===== src/rtl/seg_pkg.sv =====
// Shared seven-segment constants, display-mode type and hex-to-segment decode.
package seg_pkg;

   localparam logic [7:0] SEG_OFF = 8'hFF;
   localparam logic       AN_OFF  = 1'b1;

   // Active-low {g,f,e,d,c,b,a}
   localparam logic [6:0] SEG_0 = 7'h40;
   localparam logic [6:0] SEG_1 = 7'h79;
   localparam logic [6:0] SEG_2 = 7'h24;
   localparam logic [6:0] SEG_3 = 7'h30;
   localparam logic [6:0] SEG_4 = 7'h19;
   localparam logic [6:0] SEG_5 = 7'h12;
   localparam logic [6:0] SEG_6 = 7'h02;
   localparam logic [6:0] SEG_7 = 7'h78;
   localparam logic [6:0] SEG_8 = 7'h00;
   localparam logic [6:0] SEG_9 = 7'h10;
   localparam logic [6:0] SEG_A = 7'h08;
   localparam logic [6:0] SEG_B = 7'h03;
   localparam logic [6:0] SEG_C = 7'h46;
   localparam logic [6:0] SEG_D = 7'h21;
   localparam logic [6:0] SEG_E = 7'h06;
   localparam logic [6:0] SEG_F = 7'h0E;

   typedef enum logic [1:0] {
      DISP_GUARD,
      DISP_BLANK,
      DISP_BLINK,
      DISP_LIT
   } disp_mode_e;

   function automatic logic [6:0] hex_to_seg(input logic [3:0] nib);
      logic [6:0] s;
      s = SEG_0;
      case (nib)
         4'h0: s = SEG_0;
         4'h1: s = SEG_1;
         4'h2: s = SEG_2;
         4'h3: s = SEG_3;
         4'h4: s = SEG_4;
         4'h5: s = SEG_5;
         4'h6: s = SEG_6;
         4'h7: s = SEG_7;
         4'h8: s = SEG_8;
         4'h9: s = SEG_9;
         4'hA: s = SEG_A;
         4'hB: s = SEG_B;
         4'hC: s = SEG_C;
         4'hD: s = SEG_D;
         4'hE: s = SEG_E;
         4'hF: s = SEG_F;
         default: s = SEG_0;
      endcase
      return s;
   endfunction

endpackage


===== src/rtl/seg_scan_driver_hex_decode.sv =====
// Combinational nibble to active-low seven-segment decoder, shared by display paths.
module seg_hex_decode
   import seg_pkg::*;
(
   input  logic [3:0] nib,
   output logic [6:0] seg_n
);

   assign seg_n = hex_to_seg(nib);

endmodule


===== src/rtl/seg_scan_driver.sv =====
// Multiplexed 8-digit common-anode scan driver with frame snapshot, guard interval,
// blanking and blinking. Define SEG_LZ_BLANK_EN to suppress leading zeros at snapshot time.
module seg_scan_driver
   import seg_pkg::*;
#(
   parameter int N_DIGITS     = 8,
   parameter int DIV          = 100000,
   parameter int GUARD        = 16,
   parameter int BLINK_FRAMES = 64
)
(
   input  logic                    clk,
   input  logic                    reset,
   input  logic [4*N_DIGITS-1:0]   digits,
   input  logic [N_DIGITS-1:0]     dp,
   input  logic [N_DIGITS-1:0]     blank_mask,
   input  logic [N_DIGITS-1:0]     blink_mask,
   output logic [N_DIGITS-1:0]     AN,
   output logic [7:0]              SEG,
   output logic                    frame_tick
);

   localparam int IDXW = (N_DIGITS > 1) ? $clog2(N_DIGITS) : 1;
   localparam int CNTW = $clog2(DIV);
   localparam int BFW  = (BLINK_FRAMES > 1) ? $clog2(BLINK_FRAMES) : 1;

   localparam logic [CNTW-1:0] CNT_LAST  = CNTW'(DIV - 1);
   localparam logic [CNTW-1:0] CNT_GUARD = CNTW'(GUARD);
   localparam logic [IDXW-1:0] IDX_LAST  = IDXW'(N_DIGITS - 1);
   localparam logic [BFW-1:0]  BF_LAST   = BFW'(BLINK_FRAMES - 1);

   logic [CNTW-1:0]         cnt_q, cnt_d;
   logic [IDXW-1:0]         idx_q, idx_d;
   logic [4*N_DIGITS-1:0]   snap_digits_q, snap_digits_d;
   logic [N_DIGITS-1:0]     snap_dp_q, snap_dp_d;
   logic [N_DIGITS-1:0]     snap_blank_q, snap_blank_d;
   logic [N_DIGITS-1:0]     snap_blink_q, snap_blink_d;
   logic [BFW-1:0]          bf_q, bf_d;
   logic                    phase_q, phase_d;
   logic [N_DIGITS-1:0]     an_q, an_d;
   logic [7:0]              seg_q, seg_d;
   logic                    frame_tick_q, frame_tick_d;

   logic                    frame_wrap;
   logic [N_DIGITS-1:0]     lz_mask;
   logic [3:0]              nib;
   logic [6:0]              dec_seg;
   disp_mode_e              mode;

`ifdef SEG_LZ_BLANK_EN
   logic leading;

   // Walk down from the leftmost digit; digit 0 always stays visible.
   always_comb begin
      lz_mask = '0;
      leading = 1'b1;
      for (int i = N_DIGITS - 1; i >= 1; i--) begin
         if (leading && (digits[4*i +: 4] == 4'h0) && !dp[i]) begin
            lz_mask[i] = 1'b1;
         end else begin
            leading = 1'b0;
         end
      end
   end
`else
   assign lz_mask = '0;
`endif

   always_comb begin
      frame_wrap    = (cnt_q == CNT_LAST) && (idx_q == IDX_LAST);
      cnt_d         = cnt_q + 1'b1;
      idx_d         = idx_q;
      snap_digits_d = snap_digits_q;
      snap_dp_d     = snap_dp_q;
      snap_blank_d  = snap_blank_q;
      snap_blink_d  = snap_blink_q;
      bf_d          = bf_q;
      phase_d       = phase_q;
      frame_tick_d  = frame_wrap;

      if (cnt_q == CNT_LAST) begin
         cnt_d = '0;
         idx_d = (idx_q == IDX_LAST) ? '0 : idx_q + 1'b1;
      end

      if (frame_wrap) begin
         snap_digits_d = digits;
         snap_dp_d     = dp;
         snap_blank_d  = blank_mask | lz_mask;
         snap_blink_d  = blink_mask;
         if (bf_q == BF_LAST) begin
            bf_d    = '0;
            phase_d = ~phase_q;
         end else begin
            bf_d = bf_q + 1'b1;
         end
      end
   end

   assign nib = snap_digits_q[{idx_q, 2'b00} +: 4];

   seg_hex_decode u_hex_decode (
      .nib   (nib),
      .seg_n (dec_seg)
   );

   // Output register input: decided purely from current registered state.
   always_comb begin
      an_d  = {N_DIGITS{AN_OFF}};
      seg_d = SEG_OFF;
      if (cnt_q < CNT_GUARD) begin
         mode = DISP_GUARD;
      end else if (snap_blank_q[idx_q]) begin
         mode = DISP_BLANK;
      end else if (phase_q && snap_blink_q[idx_q]) begin
         mode = DISP_BLINK;
      end else begin
         mode = DISP_LIT;
      end
      if (mode == DISP_LIT) begin
         an_d[idx_q] = ~AN_OFF;
         seg_d       = {~snap_dp_q[idx_q], dec_seg};
      end
   end

   always_ff @(posedge clk or posedge reset) begin
      if (reset) begin
         cnt_q         <= '0;
         idx_q         <= '0;
         snap_digits_q <= '0;
         snap_dp_q     <= '0;
         snap_blank_q  <= '0;
         snap_blink_q  <= '0;
         bf_q          <= '0;
         phase_q       <= 1'b0;
         an_q          <= {N_DIGITS{AN_OFF}};
         seg_q         <= SEG_OFF;
         frame_tick_q  <= 1'b0;
      end else begin
         cnt_q         <= cnt_d;
         idx_q         <= idx_d;
         snap_digits_q <= snap_digits_d;
         snap_dp_q     <= snap_dp_d;
         snap_blank_q  <= snap_blank_d;
         snap_blink_q  <= snap_blink_d;
         bf_q          <= bf_d;
         phase_q       <= phase_d;
         an_q          <= an_d;
         seg_q         <= seg_d;
         frame_tick_q  <= frame_tick_d;
      end
   end

   assign AN         = an_q;
   assign SEG        = seg_q;
   assign frame_tick = frame_tick_q;

endmodule


===== config.mk =====
export PLATFORM = ihp-sg13g2
export DESIGN_NAME = seg_scan_driver
export DESIGN_NICKNAME = d
export VERILOG_FILES = /design/src/rtl/seg_pkg.sv /design/src/rtl/seg_scan_driver_hex_decode.sv /design/src/rtl/seg_scan_driver.sv
export SDC_FILE = /design/constraint.sdc
export NUM_CORES = 1
export LEC_CHECK = 0
export BUFFER_PORTS_ARGS = -buffer_cell sg13g2_buf_2
export CAP_MARGIN = 20
export CORE_ASPECT_RATIO = 0.9
export CORE_MARGIN = 35
export CORE_UTILIZATION = 41
export CTS_CLUSTER_SIZE = 8
export DETAILED_ROUTE_END_ITERATION = 16
export SLEW_MARGIN = 20
export SYNTH_ARGS = -nofsm -noshare
export SYNTH_HDL_FRONTEND = slang
export SYNTH_HIERARCHICAL = 1
export SYNTH_SLANG_ARGS = --single-unit

===== constraint.sdc =====
create_clock -name clk -period 2.3 [get_ports clk]
set_input_delay 0.345 -clock clk [delete_from_list [all_inputs] [get_ports clk]]
set_output_delay 0.345 -clock clk [all_outputs]
set_load 0.01 [all_outputs]

# == Word level (Yosys, flattened, before mapping) ==
# Memory sizes are Yosys's and may differ from the RTL's.
# Cells that the tools add are included.
# word_totals
wordCells,46
regBits,100
inputBits,58
romBits,112
memories,1
# memory_table
memory,words,width,read_ports,rd_clocked_by_memory_dff,wr,line,source
(no name shown),16,7,1,0,0,seg_pkg.sv:35,case (nib)
# classes
bitwise_logic,3
n_addsub,3
shift,1
order_cmp,3
eq_ne,4
n_mux,16
reduce_logical,4
# op_table
cell,count
$shiftx 32x6->4,1
$add 17x1->17 const B,1
$eq 17x17->1 const B,1
$lt 17x5->1 const B,1
$mux 17,1
$mux 8,2
$bmux 1 s3,3
$not 8->8,1
$add 6x1->6 const B,1
$eq 6x6->1 const B,1
$mux 6,1
$mux 1,5
$lt 3x4->1 const B,1
$mux 2,2
$add 3x1->3 const B,1
$demux 1 s3,1
$eq 3x3->1 const B,1
$ge 3x1->1 const B,1
$logic_and 1x1->1,3
$mux 3,1
$eq 2x2->1 const B,1
$not 1->1,2
$reduce_and 2->1,1

# == Longest topological paths before layout ==
# Gate-level depths: netlist of run 1.
# logic_depth
depth_word,8
ltp_mapped,11
depth_no_buf,9

# == Modules after synthesis ==
# The synthesis of run 1 kept the hierarchy.
# modules_own_cells
module,area_each_um2,instances,cells_per_inst,seq_area_each_um2
seg_scan_driver,7946.9,1,346,4898.9
seg_hex_decode,409.9,1,37,0.0

# == Worst setup path after synthesis of run 1 ==
# OpenSTA, ideal clock, no wires.
# synth_path
kind,flip-flop to flip-flop
start,register idx_q[0]
end,register seg_q[5] (netlist: SEG[5])
arrival_ps,1361
n_path_buf,3
period_less_slack_ps,1483
setup_time_ps,122
path_stages_with_launch,10
t_required_ps,2178
path_slack_ps,817
path_cell_list,dfrbpq_1 -> buf_1 -> buf_1 -> a221oi_1 -> o21ai_1 -> buf_8 -> nor2b_2 -> nand3_1 -> o21ai_1 -> nor2_1
# synth_between
elab_cells_between_ends,12
classes_between,eq/ne: 1; shift: 1; mux: 8; reduce/logical: 1; memory: 1
# synth_rtl
element,line,source
from (decl),seg_scan_driver.sv:33,"logic [IDXW-1:0] idx_q, idx_d;"
from (signal assigned),seg_scan_driver.sv:141,idx_q <= idx_d;
$shiftx 32x6->4,seg_scan_driver.sv:100,"assign nib = snap_digits_q[{idx_q, 2'b00} +: 4];"
net nib[2],seg_scan_driver.sv:46,logic [3:0] nib;
$mem_v2 16x7,n/a,
net dec_seg[5],seg_scan_driver.sv:47,logic [6:0] dec_seg;
$mux 8,seg_scan_driver.sv:120,if (mode == DISP_LIT) begin
to (signal assigned),seg_scan_driver.sv:149,seg_q <= seg_d;
to (decl),seg_scan_driver.sv:41,"logic [7:0] seg_q, seg_d;"
# The timed path passes the listed nets, and every way through them passes these cells. The select of a mux whose other input is x is not followed.
# A chain may end at the register's enable or synchronous reset.

# == Worst setup path in the final report of run 1 ==
# layout_path
start,register idx_q[0]
end,register seg_q[0] (netlist: SEG[0])
# Same word-level chain as after synthesis.

==> summary.txt, run 1 <==
Logic synthesis
  – Cell taking the most area after synthesis: dfrbpq_1
  – Synth Warn #: 4
  – Syn_area_per_cell: 21.8 sq um
  – Synthesized instance count: 383
  – Top-area cell type share of the netlist area: 58.6%
  – Synth Register Bits: 100
  – Synth area leaders: dfrbpq_1 (59%), mux2_1 (15%), xnor2_1 (3.1%), nor2_1 (1.9%), mux4_1 (1.8%)
  – Sequential share of the synthesized area: between 50% and 60%
  – Synth cell types: 28
  – Mapped cell area: 8360 sq um
  – Mapped Nets: around 440
  – Ys flop type: dfrbpq_1

Global routing
  – All-layer global routing usage: 4.69%
  – Initial antenna violation count: 0
  – Vias in the first global route: between 3000 and 4000
  – Gr ovfl total: 0
  – Global-route wire length before repair: 23900 microns
  – Largest net degree at the start of global routing: 17

Floorplanning
  – Die width: 220 microns
  – Std-Cell Rows: 35
  – Top-Level Pins: 75
  – Core area: 19900 sq um
  – Die area: about 45000 sq um
  – Tapcells: 0
  – Die height: 205 microns
  – Initial Utilization: 42.0%

Critical path
  – Setup crit end kind: flip-flop
  – Reg2reg setup slack: 0.46 ns
  – CP max stage delay: 0.33 ns
  – Crit path cell chain: buf_1 > nor2_1 > a221oi_1 > o21ai_1 > buf_1 > nor2b_2 > a22oi_1 > o21ai_1 > nor2_1
  – CP top delay family: compound AO/OA/AOI/OAI gates
  – CP max-delay cell: dfrbpq_1
  – Worst Path Max Fanout: 8
  – Worst Setup Path Type: reg -> reg
  – Crit path buffers/inverters: 2
  – Crit path launch type: flip-flop
  – Critical Path AT: 2.02 ns
  – Worst endpoint required time: 2.48 ns

Layout
  – Fillers: about 1100
  – Number of diodes: 0
  – Net count, final: 557
  – Layout Area Growth over Synthesis: 19.0%
  – Share of layout cells above drive strength 1: 20.0%

Route
  – Initial DRC count: 166
  – Via count: around 3100
  – DRC Markers: 0
  – Wirelength per Cell: 30.7 microns
  – Routed Antenna Nets: 0
  – Routed wire length: 15600 microns
  – Pre-antenna DRT Iters: 4
  – Via-per-instance ratio: 6.06

Clock tree
  – CTS Buf Count: 17
  – CTS sink cnt: 100
  – Post-CTS Hold Buffers: 0
  – Clock buffer depth: 2
  – Reg clk slew, reported paths: 0.03 ns
  – Htree depth: 4
  – Root Buffer: buf_8
  – TritonCTS clock tree: built
  – Post_cts resized: 0
  – Clock Latency Late Sink: 0.30 ns
  – Setup bufs post-CTS: 0

Power
  – Power, Total: around 4.0 mW
  – Peak supply drop: ~0.0055 V
  – Leakage dissipation: 687 nW
  – Pwr per Cell Area: between 300 and 400 nW/um^2

Worst hold path
  – HP Class: in -> reg

STA
  – Relative slew slack: 81.3%
  – Endpoints failing hold: 0
  – # setup viols final: 0
  – Fin. max-slew vios: 0
  – Max-fanout violation count: 1
  – Clock skew: between 0.01 and 0.015 ns
  – Fmax: 0.544 GHz
  – TNS Setup: 0 ns
  – Tmin final: 1.84 ns
  – RSZ-0062 raised after global routing: false
  – Slew at the pin closest to its max-slew limit: 0.469 ns
  – Fin crit share: ~80%

Status
  – Outcome: complete, but fails checks
  – Failing checks: fanout limit

Job
  – Total of max-cap violations: 0

Placed design
  – Placer Congestion: roughly 0.53
  – Hpwl dp: 12700 microns
  – Port bufs: 74
final cells by class:
class                      instances  area (sq um)  share of cell area (%)
sequential                       100          4900                    49.3
multi-input combinational        237          3100                    31.1
timing repair buffer             117           994                    10.0
clock buffer                      17           749                    7.53
inverter                          26           142                    1.42
clock inverter                    12          65.3                   0.657
worst reg2reg max path: cells and delay by family (launching register included):
| family | cells | stage delay (ns) |
|---|---|---|
| AOI/OAI and AO/OA | 4 | 0.63 |
| buffers and inverters | 2 | 0.43 |
| DFF | 1 | 0.33 |
| and+or+nand+nor | 3 | 0.33 |
cells in the mapped netlist (2+ instances only):
library cell,count
a21oi_1,5
a221oi_1,6
a22oi_1,9
and2_1,6
and3_1,2
and4_1,4
buf_1,14
buf_8,4
dfrbpq_1,100
inv_1,26
mux2_1,70
mux4_1,4
nand2_1,18
nand2b_1,6
nand3_1,12
nand3b_1,2
nand4_1,6
nor2_1,22
nor2b_1,7
nor2b_2,4
nor3_1,9
nor4_1,5
o21ai_1,13
xnor2_1,18
xor2_1,8
stage by stage:
step           std cells  setup WS (ns)  util [%]  hold WS, ns  instance area [sq um]
2_1_floorplan        383         0.0254         -        0.259                   8360
3_3_place_gp         480          0.552      45.9        0.273                   9130
3_5_place_dp         480          0.476      45.9        0.278                   9130
4_1_cts              509          0.477      50.0        0.218                   9950
5_1_grt              509          0.348      50.0        0.201                   9950
6_report             509          0.461      50.0        0.234                   9950
state kept, by name, indices dropped and copies added, names as in the netlist:
| signal | flops |
|---|---|
| snap_blink_q | 8 |
| frame_tick | 1 |
| snap_digits_q | 32 |
| idx_q | 3 |
| AN | 8 |
| snap_blank_q | 8 |
| phase_q | 1 |
| SEG | 8 |
| snap_dp_q | 8 |
| bf_q | 6 |
| cnt_q | 17 |
cells in the final DEF, fill, tap and decap left out, types with 7 or more instances in the layout:
cell	instances
mux2_1	70
nand3_1	12
o21ai_1	13
buf_1	37
a22oi_1	9
nor2b_1	7
xnor2_1	18
nor2_1	22
buf_16	16
nor3_1	9
inv_1	38
buf_2	80
dfrbpq_1	100
nand2_1	18
xor2_1	8
power breakdown:
group	switching, mW	internal [mW]
Sequential	0	2.33
Clock	0.519	1.06
Combinational	0.0330	0.0288
Total	0.552	3.41
cell families after synthesis:
family	count (synthesis)	synth area share [%]
AO/OA/AOI/OAI	33	4.16
XOR/XNOR	26	4.52
flip-flops	100	58.6
buffers and inverters	46	4.32
AND/OR/NAND/NOR	104	11.4
multiplexers	74	17.0
worst paths after layout:
kind,start,endpoint,depth (start not counted)
hold / removal,dp[5],snap_dp_q[5],2
max in group asynchronous,reset,SEG[2],5
setup reg to reg,idx_q[0],SEG[0],9
setup / recovery,idx_q[0],SEG[0],9
hold reg to reg,cnt_q[3],cnt_q[3],1
min in group asynchronous,reset,snap_digits_q[6],3
metal layers:
| metal | part of all wire [%] | wire length (microns) | vias to the layer above | global-route usage (%) |
|---|---|---|---|---|
| Metal1 | - | - | 1658 | - |
| Metal2 | 50 | 7870 | 1397 | 10.6 |
| Metal3 | 49 | 7640 | 31 | 8.36 |
| Metal4 | 0.88 | 138 | 0 | 0 |
| Metal5 | 0 | 0 | - | 0 |
No activity file was read; power rests on OpenSTA's default activity.
==> inputs of run 2 (changes only) <==
clock period = 1.75 ns   (was 2.3 ns; I/O delays follow)
==> summary.txt, run 2 (synthesized netlist as in run 1, its figures left out) <==
Power
  – Comb power frac: between 1.5 and 2%
  – Sw frac: 14.1%
  – NetSw: between 0.7 and 0.8 mW
  – Clock Power Share: 39.8%
  – Power Internal: about 4.5 mW
  – Share of power burned in registers: 58.6%
  – Pwr per Cell Area: 522 nW/um^2
  – Peak supply drop: 0.0138 V
  – Power, Total: 5.22 mW
  – Leakage dissipation: 683 nW

Floorplanning
  – Die height: 205 microns
  – Die area: 45300 sq um
  – Tapcells: 0
  – Initial Utilization: 42.0%
  – Core area: 19900 sq um
  – Std-Cell Rows: 35
  – Top-Level Pins: 75
  – Die width: 220 microns

Placed design
  – Hpwl dp: approximately 13000 microns
  – Port bufs: 74
  – Placer Congestion: 0.531

Global routing
  – Vias in the first global route: 3475
  – Gr ovfl total: 0
  – Initial antenna violation count: 0
  – All-layer global routing usage: 4.75%
  – Largest net degree at the start of global routing: 17
  – Global-route wire length before repair: approximately 24000 microns

STA
  – Relative slew slack: 83.6%
  – Tmin final: 1.59 ns
  – RSZ-0062 raised after global routing: false
  – Endpoints failing hold: 0
  – # setup viols final: 0
  – TNS Setup: 0 ns
  – Slew at the pin closest to its max-slew limit: 0.410 ns
  – Fmax: 0.630 GHz
  – Fin crit share: 90.6%
  – Fin. max-slew vios: 0
  – Clock skew: 0.00475 ns
  – Max-fanout violation count: 1

Clock tree
  – TritonCTS clock tree: built
  – CTS sink cnt: 100
  – Root Buffer: buf_8
  – CTS Buf Count: 17
  – Htree depth: 4
  – Clock buffer depth: 2
  – Clock Latency Late Sink: ~0.30 ns
  – Post-CTS Hold Buffers: 0
  – Reg clk slew, reported paths: 0.03 ns

Layout
  – Layout Area Growth over Synthesis: 19.7%
  – Most frequent cells in the layout: dfrbpq_1 (100), buf_2 (83), mux2_1 (70), buf_1 (41), inv_1 (37)
  – Number of diodes: 0
  – Net count, final: ~560
  – Share of layout cells above drive strength 1: 20.5%
  – Top flop regs: snap_digits_q x32, cnt_q x17
  – Core Util, Final: 50.3%
  – Biggest register: snap_digits_q
  – Most common cell after layout, fill and taps aside: dfrbpq_1
  – Largest register FFs: 32

Critical path
  – Worst Setup Path Type: reg -> reg
  – Crit path launch type: flip-flop
  – Worst Path Max Fanout: 8
  – Setup crit end kind: flip-flop
  – Worst endpoint required time: 1.92 ns
  – Critical Path AT: between 1.5 and 2 ns

Route
  – Via-per-instance ratio: 6.06
  – Top sig layer: Metal4
  – Metal4 routed WL: 63 microns
  – Initial DRC count: 188
  – Via count: 3128
  – Routed wire length: 15900 microns
  – Routed Metal2 length: 8120 microns
  – Wirelength per Cell: 30.8 microns
  – Routed Antenna Nets: 0
  – Pre-antenna DRT Iters: 4
  – DRC Markers: 0
  – Metal3 WL: 7740 microns

Job
  – Total of max-cap violations: 0

Worst hold path
  – HP Class: in -> reg

Status
  – Outcome: complete, but fails checks
  – Failing checks: fanout limit
==> run 2: cell types whose count changed in the layout (fill, tap and decap cells not counted), sizes merged <==
cell / change
buf: +7
==> run 2: cell type report <==
| type | count | area, sq um |
|---|---|---|
| Clock buffer | 17 | 749 |
| Inverter | 26 | 143 |
| Sequential cell | 100 | 4900 |
| Clock inverter | 12 | 65.3 |
| Timing Repair Buffer | 124 | 1050 |
| Multi-Input combinational cell | 237 | 3100 |
| Fill cell | 1077 | 9870 |
==> run 2: per-stage QoR <==
step	area [sq um]	instances	hold WS [ns]	setup WS, ns
after CTS	9990	514	0.133	0.145
after global routing	10000	516	0.124	0.00512
final	10000	516	0.154	0.164
after floorplan	8360	383	0.259	0.267
after detailed placement	9180	485	0.280	0.147
after global placement	9180	485	0.269	0.173
==> run 2: timing repair <==
| item | in CTS | in global routing |
|---|---|---|
| setup endpoints to repair | 0 | 1 |
| gates resized for setup | 0 | 0 |
| setup buffers | 0 | 2 |
==> run 2: worst paths after layout <==
check / startpoint / end / slack, ns / cells past startpoint
min in group asynchronous: reset / cnt_q[5] / 0.19 / 2
max in group asynchronous: reset / snap_digits_q[24] / 1.03 / 4
hold / removal: blink_mask[0] / snap_blink_q[0] / 0.15 / 2
setup reg to reg: idx_q[1] / SEG[3] / 0.16 / 9
hold reg to reg: cnt_q[3] / cnt_q[3] / 0.29 / 1
setup / recovery: idx_q[1] / SEG[3] / 0.16 / 9
==> run 2: critical path, stage by stage (launching register included) <==
cell,delay [ns]
dfrbpq_1,0.25
buf_2,0.19
mux2_1,0.20
a221oi_1,0.14
o21ai_1,0.20
buf_2,0.16
and2_1,0.10
a22oi_1,0.08
o21ai_1,0.06
nor2_1,0.07
==> run 2: power by group through the flow <==
stage	Sequential, mW	Clock (mW)	Combinational, mW
CTS	3.06	2.11	0.0828
finish	3.06	2.08	0.0810
detailed placement	3.09	0	0.0829
global placement	3.09	0	0.0799
global route	3.06	2.20	0.0891
floorplan	3.09	0	0.0212
==> run 2: layer usage <==
layer   GRT usage [%]  up-vias
Metal5              0        -
Metal4              0        0
Metal3           8.35       22
Metal2           10.9     1434
Metal1              -     1672
==> inputs of run 3 (changes only) <==
SYNTH_HIERARCHICAL = default   (was 1)
==> summary.txt, run 3 <==
Route
  – Via count: 2994
  – Via-per-instance ratio: 5.96
  – Metal4 routed WL: 79 microns
  – Routed Metal2 length: a little over 8000 microns
  – Routed wire length: 15700 microns
  – Metal3 WL: 7510 microns
  – Top sig layer: Metal4
  – Routed Antenna Nets: 0
  – DRC Markers: 0
  – Pre-antenna DRT Iters: 4
  – Wirelength per Cell: 31.2 microns
  – Initial DRC count: between 100 and 150

Power
  – Power, Total: 5.22 mW
  – Pwr per Cell Area: 521 nW/um^2
  – Peak supply drop: 0.0115 V
  – Leakage dissipation: 684 nW

Status
  – Outcome: complete, but fails checks
  – Failing checks: fanout limit

Floorplanning
  – Initial Utilization: 42.0%
  – Die area: around 45000 sq um
  – Die width: 220 microns
  – Tapcells: 0
  – Die height: 205 microns
  – Std-Cell Rows: 35
  – Core area: 19900 sq um
  – Top-Level Pins: 75

Critical path
  – Worst Path Max Fanout: 8
  – CP max-delay cell: dfrbpq_1
  – Worst Setup Path Type: reg -> reg
  – Crit path cell chain: buf_4 > mux2_1 > a221oi_1 > or3_1 > nand4_1 > buf_1 > nand2b_1 > nor3_1
  – CP max stage delay: 0.27 ns
  – Critical Path AT: between 1.5 and 2 ns
  – Crit path launch type: flip-flop
  – Worst endpoint required time: 1.91 ns
  – Cells on worst reg2reg path: 8
  – Setup crit end kind: flip-flop

STA
  – Setup slack after layout: 0.157 ns
  – Tmin final: 1.59 ns
  – RSZ-0062 raised after global routing: false
  – Hold WS: approximately 0.15 ns
  – Max-fanout violation count: 1
  – Slew at the pin closest to its max-slew limit: 0.236 ns
  – Endpoints failing hold: 0
  – TNS Setup: 0 ns
  – # setup viols final: 0
  – Clock skew: 0.00200 ns
  – Fmax: 0.628 GHz
  – Fin crit share: 91.0%
  – Fin. max-slew vios: 0
  – Relative slew slack: 90.6%

Layout
  – Net count, final: 550
  – Final instance area: 10000 sq um
  – Most common cell after layout, fill and taps aside: dfrbpq_1
  – Number of diodes: 0
  – Largest register FFs: 32
  – Layout Area Growth over Synthesis: 20.0%
  – Biggest register: snap_digits_q
  – Most frequent cells in the layout: dfrbpq_1 (100), buf_2 (80), mux2_1 (69), buf_1 (45), inv_1 (34)
  – Share of layout cells above drive strength 1: 20.7%
  – Fillers: 1072
  – Top flop regs: snap_digits_q x32, cnt_q x17

Logic synthesis
  – Most frequent cells after synthesis: dfrbpq_1 (100), mux2_1 (69), nor2_1 (25), inv_1 (23), xnor2_1 (18)
  – Synth area leaders: dfrbpq_1 (59%), mux2_1 (15%), xnor2_1 (3.1%), mux4_1 (2.7%), nor2_1 (2.2%)
  – Sequential share of the synthesized area: 58.7%
  – Top-area cell type share of the netlist area: approximately three fifths
  – Cell taking the most area after synthesis: dfrbpq_1
  – Syn_area_per_cell: 22.6 sq um
  – Most numerous cell in the Yosys netlist: dfrbpq_1
  – Synth cell types: 32
  – Synth Warn #: 1
  – Ys flop type: dfrbpq_1
  – Synthesized instance count: 370
  – Mapped Nets: 428
  – Mapped cell area: ~8300 sq um
  – Synth Register Bits: 100

Global routing
  – Gr ovfl total: 0
  – Vias in the first global route: 3404
  – Largest net degree at the start of global routing: 17
  – All-layer global routing usage: 4.74%
  – Initial antenna violation count: 0
  – Global-route wire length before repair: ~24000 microns

Clock tree
  – Reg clk slew, reported paths: 0.03 ns
  – TritonCTS clock tree: built
  – Clock Latency Late Sink: 0.30 ns
  – Post_cts resized: 0
  – CTS Buf Count: 17
  – CTS sink cnt: 100
  – Htree depth: 4
  – Post-CTS Hold Buffers: 0
  – Root Buffer: buf_8
  – Clock buffer depth: 2

Job
  – Total of max-cap violations: 0

Placed design
  – Placer Congestion: roughly 0.52
  – Hpwl dp: 12600 microns
  – Pre-CTS WS: about 0.11 ns
  – Port bufs: 74
  – Placed Area: approximately 9000 sq um

Worst hold path
  – HP Class: in -> reg
  – Hold depth: 2
## run 3: cell types whose count changed after synthesis, sizes merged, moves of 4 or more
cell    before  now
nand3       12    8
nor3        10    4
buf         20   25
a22oi        9    3
a221oi       6   11
o21ai       13    4
nor2b       11    6
## run 3: final cells by class
type	count	area [sq um]	area share, %
sequential	100	4900	48.9
multi-input combinational	222	3070	30.7
timing repair buffer	128	1100	11.0
clock buffer	17	749	7.48
inverter	23	127	1.27
clock inverter	12	65.3	0.652
## run 3: worst max-delay path, delay by kind of cell, from the launching register on
kind                   cells  cell delay, ns
muxes                      1            0.19
buffers and inverters      2            0.36
AOI/OAI and AO/OA          1            0.16
DFF                        1            0.27
and+or+nand+nor            4            0.48
## run 3: what timing repair did
action	CTS	global route
hold endpoints to repair	0	0
setup endpoints to repair	0	1
setup buffers	0	2
## run 3: report_power, final
group	internal, mW	switching (mW)
Clock	1.39	0.686
Combinational	0.0393	0.0449
Sequential	3.06	0
Total	4.49	0.731
## run 3: stage by stage
step           std cells  util, %
2_1_floorplan        370        -
3_3_place_gp         470     46.2
3_5_place_dp         471     46.2
4_1_cts              500     50.3
5_1_grt              502     50.4
6_report             502     50.4
## run 3: per-layer routing
| metal | vias up | track usage, % |
|---|---|---|
| Metal3 | 25 | 8.27 |
| Metal5 | - | 0 |
| Metal2 | 1345 | 10.9 |
| Metal4 | 0 | 0 |
| Metal1 | 1624 | - |
## run 3: path summary, 6_finish.rpt
check,startpoint,to,slack [ns]
max in group asynchronous,reset,snap_digits_q[1],0.87
min in group asynchronous,reset,snap_dp_q[2],0.27
worst min-delay path,digits[9],snap_digits_q[9],0.15
worst max-delay path,idx_q[1],AN[0],0.16
worst min register to register,phase_q,phase_q,0.29
worst max register to register,idx_q[1],AN[0],0.16
## run 3: logic make-up after synthesis
group,after synthesis,synth area share (%)
buf+inv,48,4.52
flops,100,58.7
compound gates,25,3.63
mux,75,17.7
simple gates,93,10.4
xor+xnor,29,5.04
